==> src/rtl/uart_msg_sequencer_pkg.sv <==
// Purpose: shared token codes, ASCII constants and FSM encoding for the UART message sequencer.
// Latency: n/a (constants and pure helper functions only).
// Backpressure: n/a.
package uart_msg_sequencer_pkg;

  // Template ROM token codes (one byte per ROM word)
  localparam logic [7:0] TOK_END  = 8'h00;  // end of message
  localparam logic [7:0] TOK_DIG  = 8'h10;  // 0x10+k : live BCD digit k
  localparam logic [7:0] TOK_COND = 8'h18;  // 0x18+f : next two words A,B chosen by flag f
  localparam logic [7:0] TOK_MASK = 8'hF8;  // low 3 bits carry k / f

  localparam logic [7:0] ASCII_0 = 8'h30;
  localparam logic [7:0] ASCII_Q = 8'h3F;

  typedef enum logic [2:0] {
    ST_BOOT,
    ST_START,
    ST_FETCH,
    ST_DECODE,
    ST_SEND,
    ST_WAIT,
    ST_END,
    ST_GAP
  } state_t;

  function automatic logic is_dig_tok(input logic [7:0] t);
    return (t & TOK_MASK) == TOK_DIG;
  endfunction

  function automatic logic is_cond_tok(input logic [7:0] t);
    return (t & TOK_MASK) == TOK_COND;
  endfunction

endpackage

==> src/rtl/uart_msg_sequencer_if.sv <==
// Purpose: byte handshake between the message sequencer and the UART transmitter.
// Latency: n/a (wires only).
// Backpressure: transmitter holds off the next byte simply by delaying tx_done.
// Signals: send_en (1-cycle start pulse), data_byte (held until tx_done), tx_done (1-cycle byte-finished pulse).
interface uart_msg_sequencer_if;
  logic       send_en;
  logic [7:0] data_byte;
  logic       tx_done;

  modport master (output send_en, output data_byte, input tx_done);
  modport slave  (input send_en, input data_byte, output tx_done);
endinterface

==> src/rtl/uart_msg_sequencer_msg_rom.sv <==
// Purpose: template byte ROM plus per-message base address table; message layout lives here only.
// Latency: o_dat is registered (1 cycle after i_addr); o_base is combinational from i_idx.
// Backpressure: none, read every cycle.
// Ports: clk; i_addr ROM word address; i_idx message index; o_dat ROM word; o_base start address of message i_idx.
module msg_rom #(
  parameter int ADDR_W = 9,
  parameter int IDX_W  = 3
) (
  input  logic              clk,
  input  logic [ADDR_W-1:0] i_addr,
  input  logic [IDX_W-1:0]  i_idx,
  output logic [7:0]        o_dat,
  output logic [ADDR_W-1:0] o_base
);

  logic [7:0] r_dat;

  // Msg 0 @0  : "CLS(0);\r\n"              one-shot screen clear
  // Msg 1 @16 : "T:" d1 d0 "\r\n"
  // Msg 2 @32 : "F" {f0?D2:CE} {f1?'1':'0'} {f7?'A':'B'} d2 "\r\n"
  // Msg 3 @48 : "ABC\n"
  // Msg 4 @64 : filler with no terminator, ends on the length guard
  // Msg 5 @192: "ALM" d3 "\r\n"             alarm text
  function automatic logic [7:0] rom_word(input logic [ADDR_W-1:0] a);
    logic [7:0] w;
    int         ai;
    ai = int'(a);
    case (ai)
      0: w = 8'h43;  1: w = 8'h4C;  2: w = 8'h53;  3: w = 8'h28;  4: w = 8'h30;
      5: w = 8'h29;  6: w = 8'h3B;  7: w = 8'h0D;  8: w = 8'h0A;
      16: w = 8'h54; 17: w = 8'h3A; 18: w = 8'h11; 19: w = 8'h10; 20: w = 8'h0D; 21: w = 8'h0A;
      32: w = 8'h46; 33: w = 8'h18; 34: w = 8'hD2; 35: w = 8'hCE; 36: w = 8'h19; 37: w = 8'h31;
      38: w = 8'h30; 39: w = 8'h1F; 40: w = 8'h41; 41: w = 8'h42; 42: w = 8'h12; 43: w = 8'h0D;
      44: w = 8'h0A;
      48: w = 8'h41; 49: w = 8'h42; 50: w = 8'h43; 51: w = 8'h0A;
      192: w = 8'h41; 193: w = 8'h4C; 194: w = 8'h4D; 195: w = 8'h13; 196: w = 8'h0D; 197: w = 8'h0A;
      // 64..191: printable filler 0x40..0x5F, never a token or terminator
      default: w = (ai >= 64 && ai < 192) ? (8'h40 | {3'b000, a[4:0]}) : 8'h00;
    endcase
    return w;
  endfunction

  always_ff @(posedge clk) begin
    r_dat <= rom_word(i_addr);
  end

  assign o_dat = r_dat;

  always_comb begin
    o_base = '0;
    case (int'(i_idx))
      0:       o_base = ADDR_W'(0);
      1:       o_base = ADDR_W'(16);
      2:       o_base = ADDR_W'(32);
      3:       o_base = ADDR_W'(48);
      4:       o_base = ADDR_W'(64);
      5:       o_base = ADDR_W'(192);
      default: o_base = ADDR_W'(0);
    endcase
  end

endmodule

==> src/rtl/uart_msg_sequencer.sv <==
// Purpose: streams templated messages from msg_rom to a UART tx, substituting live BCD digits and flag choices.
// Latency: first byte BOOT_CYC+3 clocks after reset; per byte FETCH/DECODE/SEND then WAIT for tx_done.
// Backpressure: one byte in flight; the next byte is fetched only after tx_done.
// Ports: clk, rst_n; digits (4*N_DIG BCD), flags (N_FLAG), alarm (level); tx (master side of byte
//        handshake); busy (message in progress); msg_idx (message being / last sent).
module uart_msg_sequencer
  import uart_msg_sequencer_pkg::*;
#(
  parameter int N_MSG      = 6,
  parameter int LOOP_START = 1,
  parameter int ALARM_MSG  = 5,
  parameter int N_DIG      = 8,
  parameter int N_FLAG     = 4,
  parameter int ADDR_W     = 9,
  parameter int BOOT_CYC   = 200_000,
  parameter int GAP_CYC    = 1_000,
  parameter int MAX_LEN    = 64
) (
  input  logic                     clk,
  input  logic                     rst_n,
  input  logic [4*N_DIG-1:0]       digits,
  input  logic [N_FLAG-1:0]        flags,
  input  logic                     alarm,
  uart_msg_sequencer_if.master     tx,
  output logic                     busy,
  output logic [$clog2(N_MSG)-1:0] msg_idx
);

  localparam int IDX_W  = $clog2(N_MSG);
  localparam int BCNT_W = $clog2(MAX_LEN + 1);

  localparam logic [31:0]       BOOT_LAST = 32'(BOOT_CYC - 1);
  localparam logic [31:0]       GAP_LAST  = 32'(GAP_CYC - 1);
  localparam logic [IDX_W-1:0]  LAST_IDX  = IDX_W'(N_MSG - 1);
  localparam logic [IDX_W-1:0]  LOOP_IDX  = IDX_W'(LOOP_START);
  localparam logic [IDX_W-1:0]  ALARM_IDX = IDX_W'(ALARM_MSG);
  localparam logic [BCNT_W-1:0] MAX_BC    = BCNT_W'(MAX_LEN);

  state_t              r_state;
  logic [31:0]         r_cnt;
  logic [ADDR_W-1:0]   r_addr;
  logic [BCNT_W-1:0]   r_bcnt;
  logic [1:0]          r_cond_ph;   // 0: normal token, 1: expecting A, 2: expecting B
  logic                r_cond_sel;
  logic [7:0]          r_cond_a;
  logic [7:0]          r_data;
  logic                r_send_en;
  logic                r_busy;
  logic [IDX_W-1:0]    r_msg_idx;
  logic [IDX_W-1:0]    r_seq_idx;   // position in the regular rotation; alarm service does not advance it
  logic [4*N_DIG-1:0]  r_dig_sh;
  logic [N_FLAG-1:0]   r_flag_sh;
  logic                r_alarm_s1, r_alarm_s2, r_alarm_d, r_alarm_latch;

  logic [7:0]          w_rom;
  logic [ADDR_W-1:0]   w_base;
  logic [7:0]          w_flag_ext;
  logic [7:0]          w_dig_ok;
  logic [3:0]          w_dig_arr [8];
  logic [2:0]          w_tok_lo;
  logic                w_alarm_edge;
  logic                w_serve;
  logic                w_take_alarm;
  logic [IDX_W-1:0]    w_seq_next;

  msg_rom #(.ADDR_W(ADDR_W), .IDX_W(IDX_W)) u_rom (
    .clk    (clk),
    .i_addr (r_addr),
    .i_idx  (r_msg_idx),
    .o_dat  (w_rom),
    .o_base (w_base)
  );

  // Token low bits can name digits/flags beyond what is wired; those read as absent.
  for (genvar g = 0; g < 8; g++) begin : g_ext
    if (g < N_FLAG) begin : g_flag
      assign w_flag_ext[g] = r_flag_sh[g];
    end else begin : g_noflag
      assign w_flag_ext[g] = 1'b0;
    end
    if (g < N_DIG) begin : g_dig
      assign w_dig_arr[g] = r_dig_sh[4*g +: 4];
      assign w_dig_ok[g]  = 1'b1;
    end else begin : g_nodig
      assign w_dig_arr[g] = 4'h0;
      assign w_dig_ok[g]  = 1'b0;
    end
  end

  assign w_tok_lo     = w_rom[2:0];
  assign w_alarm_edge = r_alarm_s2 & ~r_alarm_d;
  assign w_serve      = (r_state == ST_GAP) && (r_cnt == GAP_LAST);
  // An edge arriving on the very boundary cycle is served right away.
  assign w_take_alarm = r_alarm_latch | w_alarm_edge;
  assign w_seq_next   = (r_seq_idx == LAST_IDX) ? LOOP_IDX : r_seq_idx + 1'b1;

  always_ff @(posedge clk or negedge rst_n) begin
    if (!rst_n) begin
      r_alarm_s1    <= 1'b0;
      r_alarm_s2    <= 1'b0;
      r_alarm_d     <= 1'b0;
      r_alarm_latch <= 1'b0;
    end else begin
      r_alarm_s1 <= alarm;
      r_alarm_s2 <= r_alarm_s1;
      r_alarm_d  <= r_alarm_s2;
      if (w_serve && w_take_alarm) r_alarm_latch <= 1'b0;
      else if (w_alarm_edge)       r_alarm_latch <= 1'b1;
    end
  end

  always_ff @(posedge clk or negedge rst_n) begin
    if (!rst_n) begin
      r_state    <= ST_BOOT;
      r_cnt      <= '0;
      r_addr     <= '0;
      r_bcnt     <= '0;
      r_cond_ph  <= 2'd0;
      r_cond_sel <= 1'b0;
      r_cond_a   <= 8'h00;
      r_data     <= 8'h00;
      r_send_en  <= 1'b0;
      r_busy     <= 1'b0;
      r_msg_idx  <= '0;
      r_seq_idx  <= '0;
      r_dig_sh   <= '0;
      r_flag_sh  <= '0;
    end else begin
      case (r_state)
        ST_BOOT: begin
          if (r_cnt == BOOT_LAST) begin
            r_cnt   <= '0;
            r_state <= ST_START;
          end else begin
            r_cnt <= r_cnt + 32'd1;
          end
        end
        ST_START: begin
          // Shadow copies keep one message self-consistent while inputs move.
          r_dig_sh  <= digits;
          r_flag_sh <= flags;
          r_addr    <= w_base;
          r_bcnt    <= '0;
          r_cond_ph <= 2'd0;
          r_busy    <= 1'b1;
          r_state   <= ST_FETCH;
        end
        ST_FETCH: r_state <= ST_DECODE;
        ST_DECODE: begin
          case (r_cond_ph)
            2'd1: begin
              r_cond_a  <= w_rom;
              r_addr    <= r_addr + 1'b1;
              r_cond_ph <= 2'd2;
              r_state   <= ST_FETCH;
            end
            2'd2: begin
              // SEND's address increment then steps past B.
              r_data    <= r_cond_sel ? r_cond_a : w_rom;
              r_cond_ph <= 2'd0;
              r_send_en <= 1'b1;
              r_state   <= ST_SEND;
            end
            default: begin
              if (w_rom == TOK_END || r_bcnt == MAX_BC) begin
                r_busy  <= 1'b0;
                r_state <= ST_END;
              end else if (is_cond_tok(w_rom)) begin
                r_cond_sel <= w_flag_ext[w_tok_lo];
                r_addr     <= r_addr + 1'b1;
                r_cond_ph  <= 2'd1;
                r_state    <= ST_FETCH;
              end else begin
                if (is_dig_tok(w_rom))
                  r_data <= w_dig_ok[w_tok_lo] ? {ASCII_0[7:4], w_dig_arr[w_tok_lo]} : ASCII_Q;
                else
                  r_data <= w_rom;
                r_send_en <= 1'b1;
                r_state   <= ST_SEND;
              end
            end
          endcase
        end
        ST_SEND: begin
          r_send_en <= 1'b0;
          r_bcnt    <= r_bcnt + 1'b1;
          r_addr    <= r_addr + 1'b1;
          r_state   <= ST_WAIT;
        end
        ST_WAIT: if (tx.tx_done) r_state <= ST_FETCH;
        ST_END: begin
          r_cnt   <= '0;
          r_state <= ST_GAP;
        end
        ST_GAP: begin
          if (w_serve) begin
            r_cnt   <= '0;
            r_state <= ST_START;
            if (w_take_alarm) begin
              r_msg_idx <= ALARM_IDX;
            end else begin
              r_msg_idx <= w_seq_next;
              r_seq_idx <= w_seq_next;
            end
          end else begin
            r_cnt <= r_cnt + 32'd1;
          end
        end
        default: r_state <= ST_BOOT;
      endcase
    end
  end

  assign tx.send_en   = r_send_en;
  assign tx.data_byte = r_data;
  assign busy         = r_busy;
  assign msg_idx      = r_msg_idx;

endmodule

==> src/flat_wrapper.sv <==
// flat-port wrapper written by rule: the top's interface ports become plain ports
module uart_msg_sequencer_flat import uart_msg_sequencer_pkg::*;
#(
  parameter int N_MSG      = 6,
  parameter int LOOP_START = 1,
  parameter int ALARM_MSG  = 5,
  parameter int N_DIG      = 8,
  parameter int N_FLAG     = 4,
  parameter int ADDR_W     = 9,
  parameter int BOOT_CYC   = 200_000,
  parameter int GAP_CYC    = 1_000,
  parameter int MAX_LEN    = 64
)
  (clk, rst_n, digits, flags, alarm, busy, msg_idx, tx_send_en, tx_data_byte, tx_tx_done);
  uart_msg_sequencer_if tx_i ();
  input  logic clk;
  input  logic rst_n;
  input  logic [4*N_DIG-1:0] digits;
  input  logic [N_FLAG-1:0] flags;
  input  logic alarm;
  output logic busy;
  output logic [$clog2(N_MSG)-1:0] msg_idx;
  output wire logic [$bits(tx_i.send_en)-1:0] tx_send_en;
  output wire logic [$bits(tx_i.data_byte)-1:0] tx_data_byte;
  input wire logic [$bits(tx_i.tx_done)-1:0] tx_tx_done;
  assign tx_send_en = tx_i.send_en;
  assign tx_data_byte = tx_i.data_byte;
  assign tx_i.tx_done = tx_tx_done;
  uart_msg_sequencer #(.N_MSG(N_MSG), .LOOP_START(LOOP_START), .ALARM_MSG(ALARM_MSG), .N_DIG(N_DIG), .N_FLAG(N_FLAG), .ADDR_W(ADDR_W), .BOOT_CYC(BOOT_CYC), .GAP_CYC(GAP_CYC), .MAX_LEN(MAX_LEN)) u_core (.clk(clk), .rst_n(rst_n), .digits(digits), .flags(flags), .alarm(alarm), .tx(tx_i), .busy(busy), .msg_idx(msg_idx));
endmodule
==> config.mk <==
export PLATFORM = asap7
export DESIGN_NAME = uart_msg_sequencer_flat
export DESIGN_NICKNAME = d
export VERILOG_FILES = /design/src/rtl/uart_msg_sequencer_pkg.sv /design/src/rtl/uart_msg_sequencer_if.sv /design/src/rtl/uart_msg_sequencer_msg_rom.sv /design/src/rtl/uart_msg_sequencer.sv /design/src/flat_wrapper.sv
export SDC_FILE = /design/constraint.sdc
export NUM_CORES = 1
export LEC_CHECK = 0
export ABC_AREA = 0
export BUFFER_PORTS_ARGS = -buffer_cell BUFx2_ASAP7_75t_R
export CAP_MARGIN = 25
export CELL_PAD_IN_SITES_DETAIL_PLACEMENT = 1
export CELL_PAD_IN_SITES_GLOBAL_PLACEMENT = 2
export CORE_MARGIN = 1
export CORE_UTILIZATION = 30
export CORNER = BC
export DETAILED_ROUTE_END_ITERATION = 6
export MAX_ROUTING_LAYER = M5
export PLACE_DENSITY = 0.75
export SETUP_SLACK_MARGIN = 5.0
export SYNTH_ARGS = -nofsm -noshare
export SYNTH_HDL_FRONTEND = slang
export SYNTH_SLANG_ARGS = --single-unit
==> constraint.sdc <==
# times in ps, capacitances in fF
create_clock -name clk -period 534 [get_ports clk]
set_clock_uncertainty 15 [all_clocks]
set_input_delay 106.8 -clock clk [delete_from_list [all_inputs] [get_ports clk]]
set_output_delay 106.8 -clock clk [all_outputs]
set_load 2 [all_outputs]
==> results.md, run 1 <==
- Status: complete, no violations
- Crit path buffers/inverters: 0
- Clk Latency, worst-skew pair: 64 ps
- Final Hold Viols: 0
- Pleak: 62.37 nW
- Dpl cell area: 114.2 um2
- Worst-path cell chain: AND3x1 -> OAI21x1 -> OR5x2 -> OR5x1 -> XOR2x2 -> AND2x4
- DRC errors left: 0
- Worst path depth: 6
- Yosys top cell area share: 0.4318
- Kind of critical path: reg -> reg
- TNS Setup: 0 ps
- Detail Placement HPWL: 1563 um
- Worst path slowest cell: DFFASRHQNx1
- Vias/cell: 6.994
- Power Density: 13970 nW/um2
- Crit path DAT: 349 ps
- Worst-path clk slew: 11 ps
- Die width: 20.58 um
- Resized Gates After CTS: 0
- Wirelength, routed: 2169 um
- Sequential share of the synthesized area: 0.4543
- XOR/XNOR Fraction of Synth Area: 0.01548
- FF+latch count, synth: 126
- Fin area: 120.3 um2
- CTS sink count: 126
- Synth warn: 1
- TritonCTS Buffers: 17
- Simple-gate portion of the synthesized area: 0.2714
- Worst Setup Slack, final: 216.8 ps
- Worst hold slack: 16.57 ps
- Vias in the first global route: 6827
- Relative max-transition margin: 0.4279
- IO Port Bufs: 52
- Pre-antenna DRT Iters: 4
- Most frequent cells in the layout: DFFASRHQNx1 (118), TIEHIx1 (118), AO21x1 (77), INVx1 (68), AND2x2 (55)
- Core ar.: 340.1 um2
- Global-route wire length before repair: 3513 um
- Critical path fanouts, max: 14
- Setup violators final: 0
- Starting DRC count in detailed routing: 249
- Initial Util: 0.3046
- Hold Crit Depth: 1
- Layout cell share with drive strength beyond 1: 0.2732
- Dominant synthesized flop cell: DFFASRHQNx1
- Post-synth cell types: 38
- CTS H-Tree Depth: 4
- Synth-to-Final Area Change: 16.10%
- Global placement routability congestion: 0.5997
- Dominant delay contributor by cell family on the critical path: simple AND/OR/NAND/NOR gates
- Reg2Reg Depth: 6
- Total grt overflow: 0
- Area of the multi-input gates: 50.61 um2
- Pre-CTS setup slack: 223.2 ps
- I/O pin total: 53
- Crit path largest cell delay: 76 ps
- Vias: 7351
- Die height: 20.58 um
- Antenna-violating nets left: 0
- HP Class: reg -> reg
- Antenna fix cells: 0
- Pin count of the biggest net entering global routing: 47
- Fin crit share: 0.5939
- Hold-fix buffers, CTS: 0
- Max-slew violations: 0
- Worst setup SP type: register
- Synth Area per Inst: 0.1389 um2
- Post-synth ARST share: 0.9365
- Adder-cell area share of the yosys netlist: 0
- Largest family of logic cells by synthesized area: simple AND/OR/NAND/NOR gates
- Compound-cell area share of the yosys netlist: 0.2017
- Die area: 423.6 um2
- Reg area: 47.06 um2
- CP endpoint kind: register
- Filler cells: 1953
- CP Data Required Time: 566 ps
- Total Routing Usage GR: 0.08252
- Wire per inst: 2.064 um
- Clk buf depth: 2
- Gate Count Post-Synth: 746
- Dominant cell type by area after synthesis: DFFASRHQNx1
- Setup Buffers After CTS: 0
- Max-capacitance violation count: 0
- Nets@finish: 942
- Min cycle time layout: 317.2 ps
- FP Rows: 68
- Total power: 1.680 mW
- Least-Margin Pin Slew: 183.1 ps
- VDD IR-drop max: 3.339 mV
- Synth top area cells: DFFASRHQNx1 (43%), AO21x1 (6.5%), AND2x2 (4.6%)
- Clock root buffer: BUFx4
- RSZ-0062 raised after global routing: no
- Mapped Area: 103.6 um2
- Max Fclk: 3153 MHz
- CTS tree: done
worst paths after layout:
kind	slack [ps]	to	start
max in group asynchronous	345	u_core.r_flag_sh[0]	rst_n
setup reg to reg	217	u_core.r_cnt[28]	u_core.r_state[2]
hold / removal	17	u_core.r_alarm_s2	u_core.r_alarm_s1
min in group asynchronous	40	u_core.r_alarm_s1	rst_n
setup / recovery	217	u_core.r_cnt[28]	u_core.r_state[2]
hold reg to reg	17	u_core.r_alarm_s2	u_core.r_alarm_s1
kinds of logic (layout without fill, tap and decap cells):
group           count (synthesis)  count (layout)
compound gates                197             197
simple gates                  307             307
flops                         126             126
other cells                     1             118
xor+xnor                       10              10
buf+inv                       105             157
final cells by class:
type	count	area share
clock inverters	9	0.006789
tie cells	118	0.04291
repair buffers	57	0.04013
clock buffers	23	0.04037
well taps	136	0.03297
multi-input cells	514	0.4208
flip-flops and latches	126	0.3913
inverters	68	0.02473
metrics by stage:
stage / utilization / std cells
5_1_grt: 0.3537 / 1051
3_5_place_dp: 0.3358 / 1017
4_1_cts: 0.3525 / 1049
2_1_floorplan: - / 863
3_3_place_gp: 0.3348 / 1016
6_report: 0.3537 / 1051
Yosys cell counts, drive strengths merged, types with 7 or more instances:
cell type	instances
AND2	56
AND3	53
AND4	15
AO21	77
AO32	8
AOI21	13
BUF	37
DFFASRHQN	118
DFFHQN	8
INV	68
NAND2	52
NOR2	39
OA21	27
OA211	34
OAI21	23
OR2	26
OR3	32
OR4	19
OR5	7
XOR2	9
routing by layer:
layer  wire [um]  share of wire  vias to the layer above  global-route usage
M4           107          0.049                       55             0.01757
M3          1022           0.47                      257              0.1181
M7             0              0                        -                   -
M5            50          0.023                        0             0.01718
M2           989           0.46                     4244              0.1582
M6             0              0                        0                   -
M1             -              -                     2795                   -
flip-flops by register name, indices dropped and copies added (netlist names), 2 cells and up:
name,flops
u_core.r_bcnt,7
u_core.msg_idx,3
u_core.r_cond_ph,2
u_core.r_dig_sh,32
u_core.r_state,3
u_core.u_rom.o_dat,8
u_core.r_seq_idx,3
u_core.r_addr,9
u_core.tx.data_byte,8
u_core.r_flag_sh,4
u_core.r_cond_a,8
u_core.r_cnt,32
where the power goes:
group / switching, mW / total, mW / internal [mW] / leakage [nW]
logic: 0.336 / 0.688 / 0.352 / 43.1
clock network: 0.163 / 0.430 / 0.267 / 5.28
registers: 0.127 / 0.561 / 0.434 / 14.0
Power figures use the tool's default switching activity.
==> run 2: changes to the inputs <==
==> constraint.sdc (replaced) <==
# times in ps, capacitances in fF
create_clock -name clk -period 330 [get_ports clk]
set_clock_uncertainty 15 [all_clocks]
set_input_delay 66 -clock clk [delete_from_list [all_inputs] [get_ports clk]]
set_output_delay 66 -clock clk [all_outputs]
set_load 2 [all_outputs]
==> run 2 against run 1 <==
Against the previous run: clock power grew 53%; cell area grew 1.2%; sequential cell count is the same; core utilization grew 0.43 points; die area is the same; critical path depth is the same; first-iteration DRC count shrank 12%; clock-buffer cell count grew 5; combinational power grew 70%; setup slack lost 170 ps; cell count grew 2.9%.
==> results.md, run 2 (synthesis gave the netlist of run 1 again) <==
- Status: complete, no violations
- Vias/cell: 6.838 (-2.2%)
- Max-slew violations: 0 (unchanged)
- Worst setup SP type: register
- Kind of critical path: reg -> reg
- Initial Util: 0.3046 (unchanged)
- Biggest regs: u_core.r_cnt x32, u_core.r_dig_sh x32, u_core.r_addr x9
- Clk buf depth: 2 (unchanged)
- IO Port Bufs: 52 (unchanged)
- VDD IR-drop max: 6.258 mV (+87%)
- Worst path slowest cell: DFFASRHQNx1
- Critical path fanouts, max: 7 (-7)
- Vias in the first global route: 6896 (+1.0%)
- FP Rows: 68 (unchanged)
- M3 Use GR: 0.1203 (+0.002171)
- HP Class: in -> reg
- Total power: 2.688 mW (+60%)
- TritonCTS Buffers: 17 (unchanged)
- Power Density: 22080 nW/um2 (+58%)
- Hold Crit Endpoint: u_core.r_alarm_s1
- RSZ-0062 raised after global routing: no
- Starting DRC count in detailed routing: 219 (-12%)
- Pre-antenna DRT Iters: 4 (unchanged)
- Core ar.: 340.1 um2 (unchanged)
- Hold Crit Depth: 3 (+2)
- Crit path DAT: 316 ps (-32 ps)
- Antenna-violating nets left: 0 (unchanged)
- Reg2Reg Depth: 6 (unchanged)
- Fin crit share: 0.8604 (+0.2664)
- Worst-path clk slew: 10 ps (about the same)
- Max Fclk: 3522 MHz (+12%)
- Layout cell share with drive strength beyond 1: 0.2963 (+0.02307)
- TNS Setup: 0 ps (unchanged)
- Pleak: 62.97 nW (+0.97%)
- Wirelength, routed: 2192 um (+1.1%)
- Setup Buffers After CTS: 0 (unchanged)
- Relative max-transition margin: 0.5235 (+0.09565)
- Setup violators final: 0 (unchanged)
- Crit path buffers/inverters: 0 (unchanged)
- Worst-path cell chain: OR4x1 -> OR3x1 -> OR5x2 -> OR5x1 -> XOR2x2 -> AND2x4
- Die width: 20.58 um (unchanged)
- CP Data Required Time: 362 ps (-203 ps)
- Total Routing Usage GR: 0.08376 (+0.001232)
- Die height: 20.58 um (unchanged)
- Max-capacitance violation count: 0 (unchanged)
- Least-Margin Pin Slew: 152.5 ps (-30.61 ps)
- Flop-to-flop setup slack: 46 ps (-171 ps)
- I/O pin total: 53 (unchanged)
- Pin count of the biggest net entering global routing: 72 (+53%)
- CTS H-Tree Depth: 4 (unchanged)
- CTS sink count: 126 (unchanged)
- Final core utilization: 0.3580 (+0.004287)
- Detail Placement HPWL: 1572 um (+0.58%)
- Global-route wire length before repair: 3567 um (+1.5%)
- GR Util M2: 0.1599 (+0.001648)
- Die area: 423.6 um2 (unchanged)
- Wire per inst: 2.028 um (-1.7%)
- Crit path largest cell delay: 58 ps (-17 ps)
- Total grt overflow: 0 (unchanged)
- Final Hold Viols: 0 (unchanged)
- Global placement routability congestion: 0.6024 (+0.45%)
- Reg2reg end: u_core.r_cnt[28]
- Min cycle time layout: 283.9 ps (-33.24 ps)
- Filler cells: 1989 (+1.8%)
- Most frequent cells in the layout: DFFASRHQNx1 (118), TIEHIx1 (118), BUFx2 (78), AO21x1 (77), INVx1 (68)
- Worst hold slack: 11.30 ps (-5.267 ps)
- Nets@finish: 972 (+3.2%)
- Dominant delay contributor by cell family on the critical path: simple AND/OR/NAND/NOR gates
- Vias: 7392 (+0.56%)
- Clock root buffer: BUFx4
- Clk Latency, worst-skew pair: 63 ps (about the same)
- Gr busiest metal: M2
- DRC errors left: 0 (unchanged)
- Synth-to-Final Area Change: 17.51%
- Reg2reg start: u_core.r_cnt[3]
- CTS tree: done
- Hold path start: alarm
- CP endpoint kind: register
- M4 track demand over resource: 0.01639 (-0.001184)
- Antenna fix cells: 0 (unchanged)
-- run 2: cell types whose count changed in the layout (fill, tap and decap cells not counted) --
cell     delta
BUFx12      -2
INVx6       -1
BUFx12f     -1
BUFx16f     -1
BUFx3       +8
BUFx6f      -1
BUFx2      +27
BUFx4       +5
INVx5       -4
-- run 2: how the worst max path moves through the flow --
| stage | startpoint | to | slack [ps] | depth (start not counted) |
|---|---|---|---|---|
| 6_report | u_core.r_cnt[3] | u_core.r_cnt[28] | 46 | 6 |
| 5_1_grt | u_core.r_cnt[3] | u_core.r_cnt[28] | 39 | 6 |
| 4_1_cts | u_core.r_cnt[3] | u_core.r_cnt[28] | 46 | 6 |
| 3_5_place_dp | u_core.r_cnt[3] | u_core.r_cnt[28] | 51 | 6 |
| 3_3_place_gp | u_core.r_cnt[3] | u_core.r_cnt[28] | 52 | 6 |
| 2_1_floorplan | u_core.r_cnt[7] | u_core.r_cnt[28] | 62 | 6 |
-- run 2: timing repair --
action / CTS / global route
hold buffers: 24 / 1
gates resized for setup: 0 / 0
setup endpoints to repair: 0 / 0
endpoints found under the hold margin: 31 / 1
-- run 2: per-layer routing --
metal  wire (um)  up-vias
M1             -     2856
M2          1006     4241
M6             0        0
M4            92       56
M7             0        -
M3          1032      239
M5            61        0
-- run 2: area by class of cell --
class	instances	area, um2	share of cell area
clock buffers	28	5.045	0.04144
clock inverters	4	0.2916	0.002396
inverters	68	2.974	0.02443
multi-input cells	514	50.61	0.4157
flip-flops and latches	126	47.06	0.3866
well taps	136	3.966	0.03258
tie cells	118	5.161	0.04240
repair buffers	87	6.619	0.05438
-- run 2: power breakdown --
group / switching, mW / internal (mW) / leakage (nW)
Sequential: 0.159 / 0.704 / 14.0
Clock: 0.235 / 0.423 / 4.87
Combinational: 0.595 / 0.573 / 44.1
-- run 2: worst register-to-register path, delay by kind of cell, from the launching register on --
family	cells	stage delay (ps)
xor+xnor	1	28
flops	1	58
simple gates	5	168
-- run 2: per-stage QoR --
step / area [um2] / std cells / setup WS (ps)
6_report: 121.7 / 1081 / 46.08
5_1_grt: 121.7 / 1081 / 38.90
4_1_cts: 121.7 / 1080 / 46.23
3_5_place_dp: 114.6 / 1024 / 51.06
3_3_place_gp: 114.6 / 1024 / 51.85
2_1_floorplan: 108.7 / 863 / 61.96
==> run 3: changes to the inputs <==
--- a/config.mk
+++ b/config.mk
@@ -8,14 +8,12 @@
 export ABC_AREA = 0
 export BUFFER_PORTS_ARGS = -buffer_cell BUFx2_ASAP7_75t_R
 export CAP_MARGIN = 25
-export CELL_PAD_IN_SITES_DETAIL_PLACEMENT = 1
-export CELL_PAD_IN_SITES_GLOBAL_PLACEMENT = 2
 export CORE_MARGIN = 1
 export CORE_UTILIZATION = 30
 export CORNER = BC
 export DETAILED_ROUTE_END_ITERATION = 6
 export MAX_ROUTING_LAYER = M5
-export PLACE_DENSITY = 0.75
+export PLACE_DENSITY = 0.61
 export SETUP_SLACK_MARGIN = 5.0
 export SYNTH_ARGS = -nofsm -noshare
 export SYNTH_HDL_FRONTEND = slang
==> constraint.sdc (replaced) <==
# times in ps, capacitances in fF
create_clock -name clk -period 230 [get_ports clk]
set_clock_uncertainty 15 [all_clocks]
set_input_delay 46 -clock clk [delete_from_list [all_inputs] [get_ports clk]]
set_output_delay 46 -clock clk [all_outputs]
set_load 2 [all_outputs]
==> run 3 against run 2 <==
Against the previous run: the run now ends with setup timing unresolved; setup slack lost 66 ps; non-clock buffer count grew 157; cell area grew 12%; critical endpoint unchanged; hold slack lost 6.8 ps; sequential power grew 36%; core utilization grew 4.4 points; register-to-register slack lost 66 ps; global-route usage is essentially flat; combinational power grew 79%; critical path type unchanged.
==> results.md, run 3 (synthesis gave the netlist of run 1 again) <==
- Antenna fix cells: 0 (unchanged)
- Crit path largest cell delay: 43 ps (-16 ps)
- Max-slew violations: 0 (unchanged)
- CTS tree: done
- Worst setup SP type: register
- RSZ-0062 raised after global routing: yes
- Fin crit share: 1.085 (+0.2249)
- Relative max-transition margin: 0.7994 (+0.2758)
- Synth-to-Final Area Change: 32.02%
- Layout cell share with drive strength beyond 1: 0.4047 (+0.1084)
- Pre-antenna DRT Iters: 4 (unchanged)
- Failing checks: setup timing
- Wire per inst: 1.779 um (-12%)
- TNS Setup: -261.0 ps (-261.0 ps)
- Least-Margin Pin Slew: 64.20 ps (-88.27 ps)
- Crit path DAT: 282 ps (-34 ps)
- Power Density: 30710 nW/um2 (+39%)
- Global placement routability congestion: 0.5717 (-5.1%)
- Crit path buffers/inverters: 0 (unchanged)
- Max Fclk: 4006 MHz (+14%)
- Starting DRC count in detailed routing: 165 (-25%)
- DRC errors left: 0 (unchanged)
- VDD IR-drop max: 9.452 mV (+51%)
- Most frequent cells in the layout: DFFASRHQNx1 (118), TIEHIx1 (118), BUFx2 (115), BUFx3 (106), AO21x1 (77)
- Final Hold Viols: 0 (unchanged)
- Pleak: 81.94 nW (+30%)
- CP Data Required Time: 262 ps (-100 ps)
- TritonCTS Buffers: 17 (unchanged)
- Worst path slowest cell: DFFASRHQNx1
- Die area: 423.6 um2 (unchanged)
- CTS sink count: 126 (unchanged)
- Detail Placement HPWL: 1613 um (+2.6%)
- Wirelength, routed: 2203 um (+0.50%)
- Vias in the first global route: 7469 (+8.3%)
- Antenna-violating nets left: 0 (unchanged)
- Pre-CTS setup slack: -23.43 ps (-74.49 ps)
- Min cycle time layout: 249.6 ps (-34.32 ps)
- Initial Util: 0.3046 (unchanged)
- Clock root buffer: BUFx4
- Die height: 20.58 um (unchanged)
- Worst Setup Slack, final: -19.60 ps (-65.68 ps)
- Biggest regs: u_core.r_cnt x32, u_core.r_dig_sh x32, u_core.r_addr x9
- Vias/cell: 6.439 (-5.8%)
- Nets@finish: 1129 (+16%)
- Total Routing Usage GR: 0.08380 (about the same)
- Worst-path clk slew: 12 ps (+2 ps)
- Max-capacitance violation count: 0 (unchanged)
- IO Port Bufs: 52 (unchanged)
- Vias: 7971 (+7.8%)
- Clk Latency, worst-skew pair: 63 ps (about the same)
- Global-route wire length before repair: 3600 um (+0.93%)
- Pin count of the biggest net entering global routing: 36 (-50%)
- FP Rows: 68 (unchanged)
- CTS H-Tree Depth: 4 (unchanged)
- Setup violators final: 36 (+36)
- Kind of critical path: reg -> reg
- Status: complete, but fails checks
- I/O pin total: 53 (unchanged)
- Worst-path cell chain: OR4x1 -> OR3x1 -> OR5x2 -> OR5x1 -> XOR2x2 -> AND2x4
- Clk buf depth: 2 (unchanged)
- Total grt overflow: 0 (unchanged)
- Critical path fanouts, max: 6 (-1)
- Core ar.: 340.1 um2 (unchanged)
- Die width: 20.58 um (unchanged)
- Dominant delay contributor by cell family on the critical path: simple AND/OR/NAND/NOR gates
- HP Class: in -> reg
- CP endpoint kind: register
## run 3: changes by cell type in the layout (fill, tap and decap cells not counted), sizes merged
| cell | before | now |
|---|---|---|
| INV | 72 | 80 |
| BUF | 115 | 264 |
## run 3: where the power goes
part / internal (mW) / switching [mW]
Clock: 0.557 / 0.376
Sequential: 1.01 / 0.162
Combinational: 1.10 / 0.993
## run 3: worst paths after layout
path / startpoint / end / slack [ps] / cells past startpoint
worst max-delay path: u_core.r_cnt[3] / u_core.r_cnt[28] / -20 / 6
worst min-delay path: digits[3] / u_core.r_dig_sh[3] / 5 / 4
max in group asynchronous: rst_n / u_core.r_bcnt[2] / 157 / 4
worst max register to register: u_core.r_cnt[3] / u_core.r_cnt[28] / -20 / 6
min in group asynchronous: rst_n / u_core.tx.data_byte[7] / 10 / 4
worst min register to register: u_core.r_alarm_s1 / u_core.r_alarm_s2 / 17 / 1
## run 3: area by class of cell
cell class,count,area [um2]
Fill cell,1664,203.3
Multi-Input combinational cell,514,51.35
Sequential cell,126,47.06
Timing Repair Buffer,244,20.95
Tie cell,118,5.161
Clock buffer,20,4.272
Tap cell,136,3.966
Inverter,68,3.003
Clock inverter,12,0.9914
## run 3: what timing repair did
action	CTS	global route
gates resized for setup	14	9
cloned	2	0
endpoints found under the setup margin	50	60
setup buffers	7	6
pin swaps	13	13
hold buffers	63	1
endpoints found under the hold margin	58	1
## run 3: stage by stage
stage	power [mW]	std cells	utilization	area [um2]	hold slack, ps
2_1_floorplan	2.737	863	-	109.3	14.10
3_3_place_gp	3.161	1127	0.3665	124.6	16.84
3_5_place_dp	3.171	1127	0.3665	124.6	17.47
4_1_cts	4.181	1231	0.3991	135.7	0.3522
5_1_grt	4.345	1238	0.4022	136.8	0.4793
6_report	4.200	1238	0.4022	136.8	4.505
## run 3: tightest hold or removal path: stages
cell and delay [ps]:
BUFx2 10, BUFx2 12, BUFx2 12, AO21x1 14
## run 3: per-layer routing
metal,wire [um],up-vias,share of wire,GRT usage
M1,-,3169,-,-
M2,945,4442,0.43,0.1548
M3,1098,313,0.50,0.1290
M4,122,47,0.055,0.01594
M5,37,0,0.017,0.01366
M6,0,0,0,-
M7,0,-,0,-
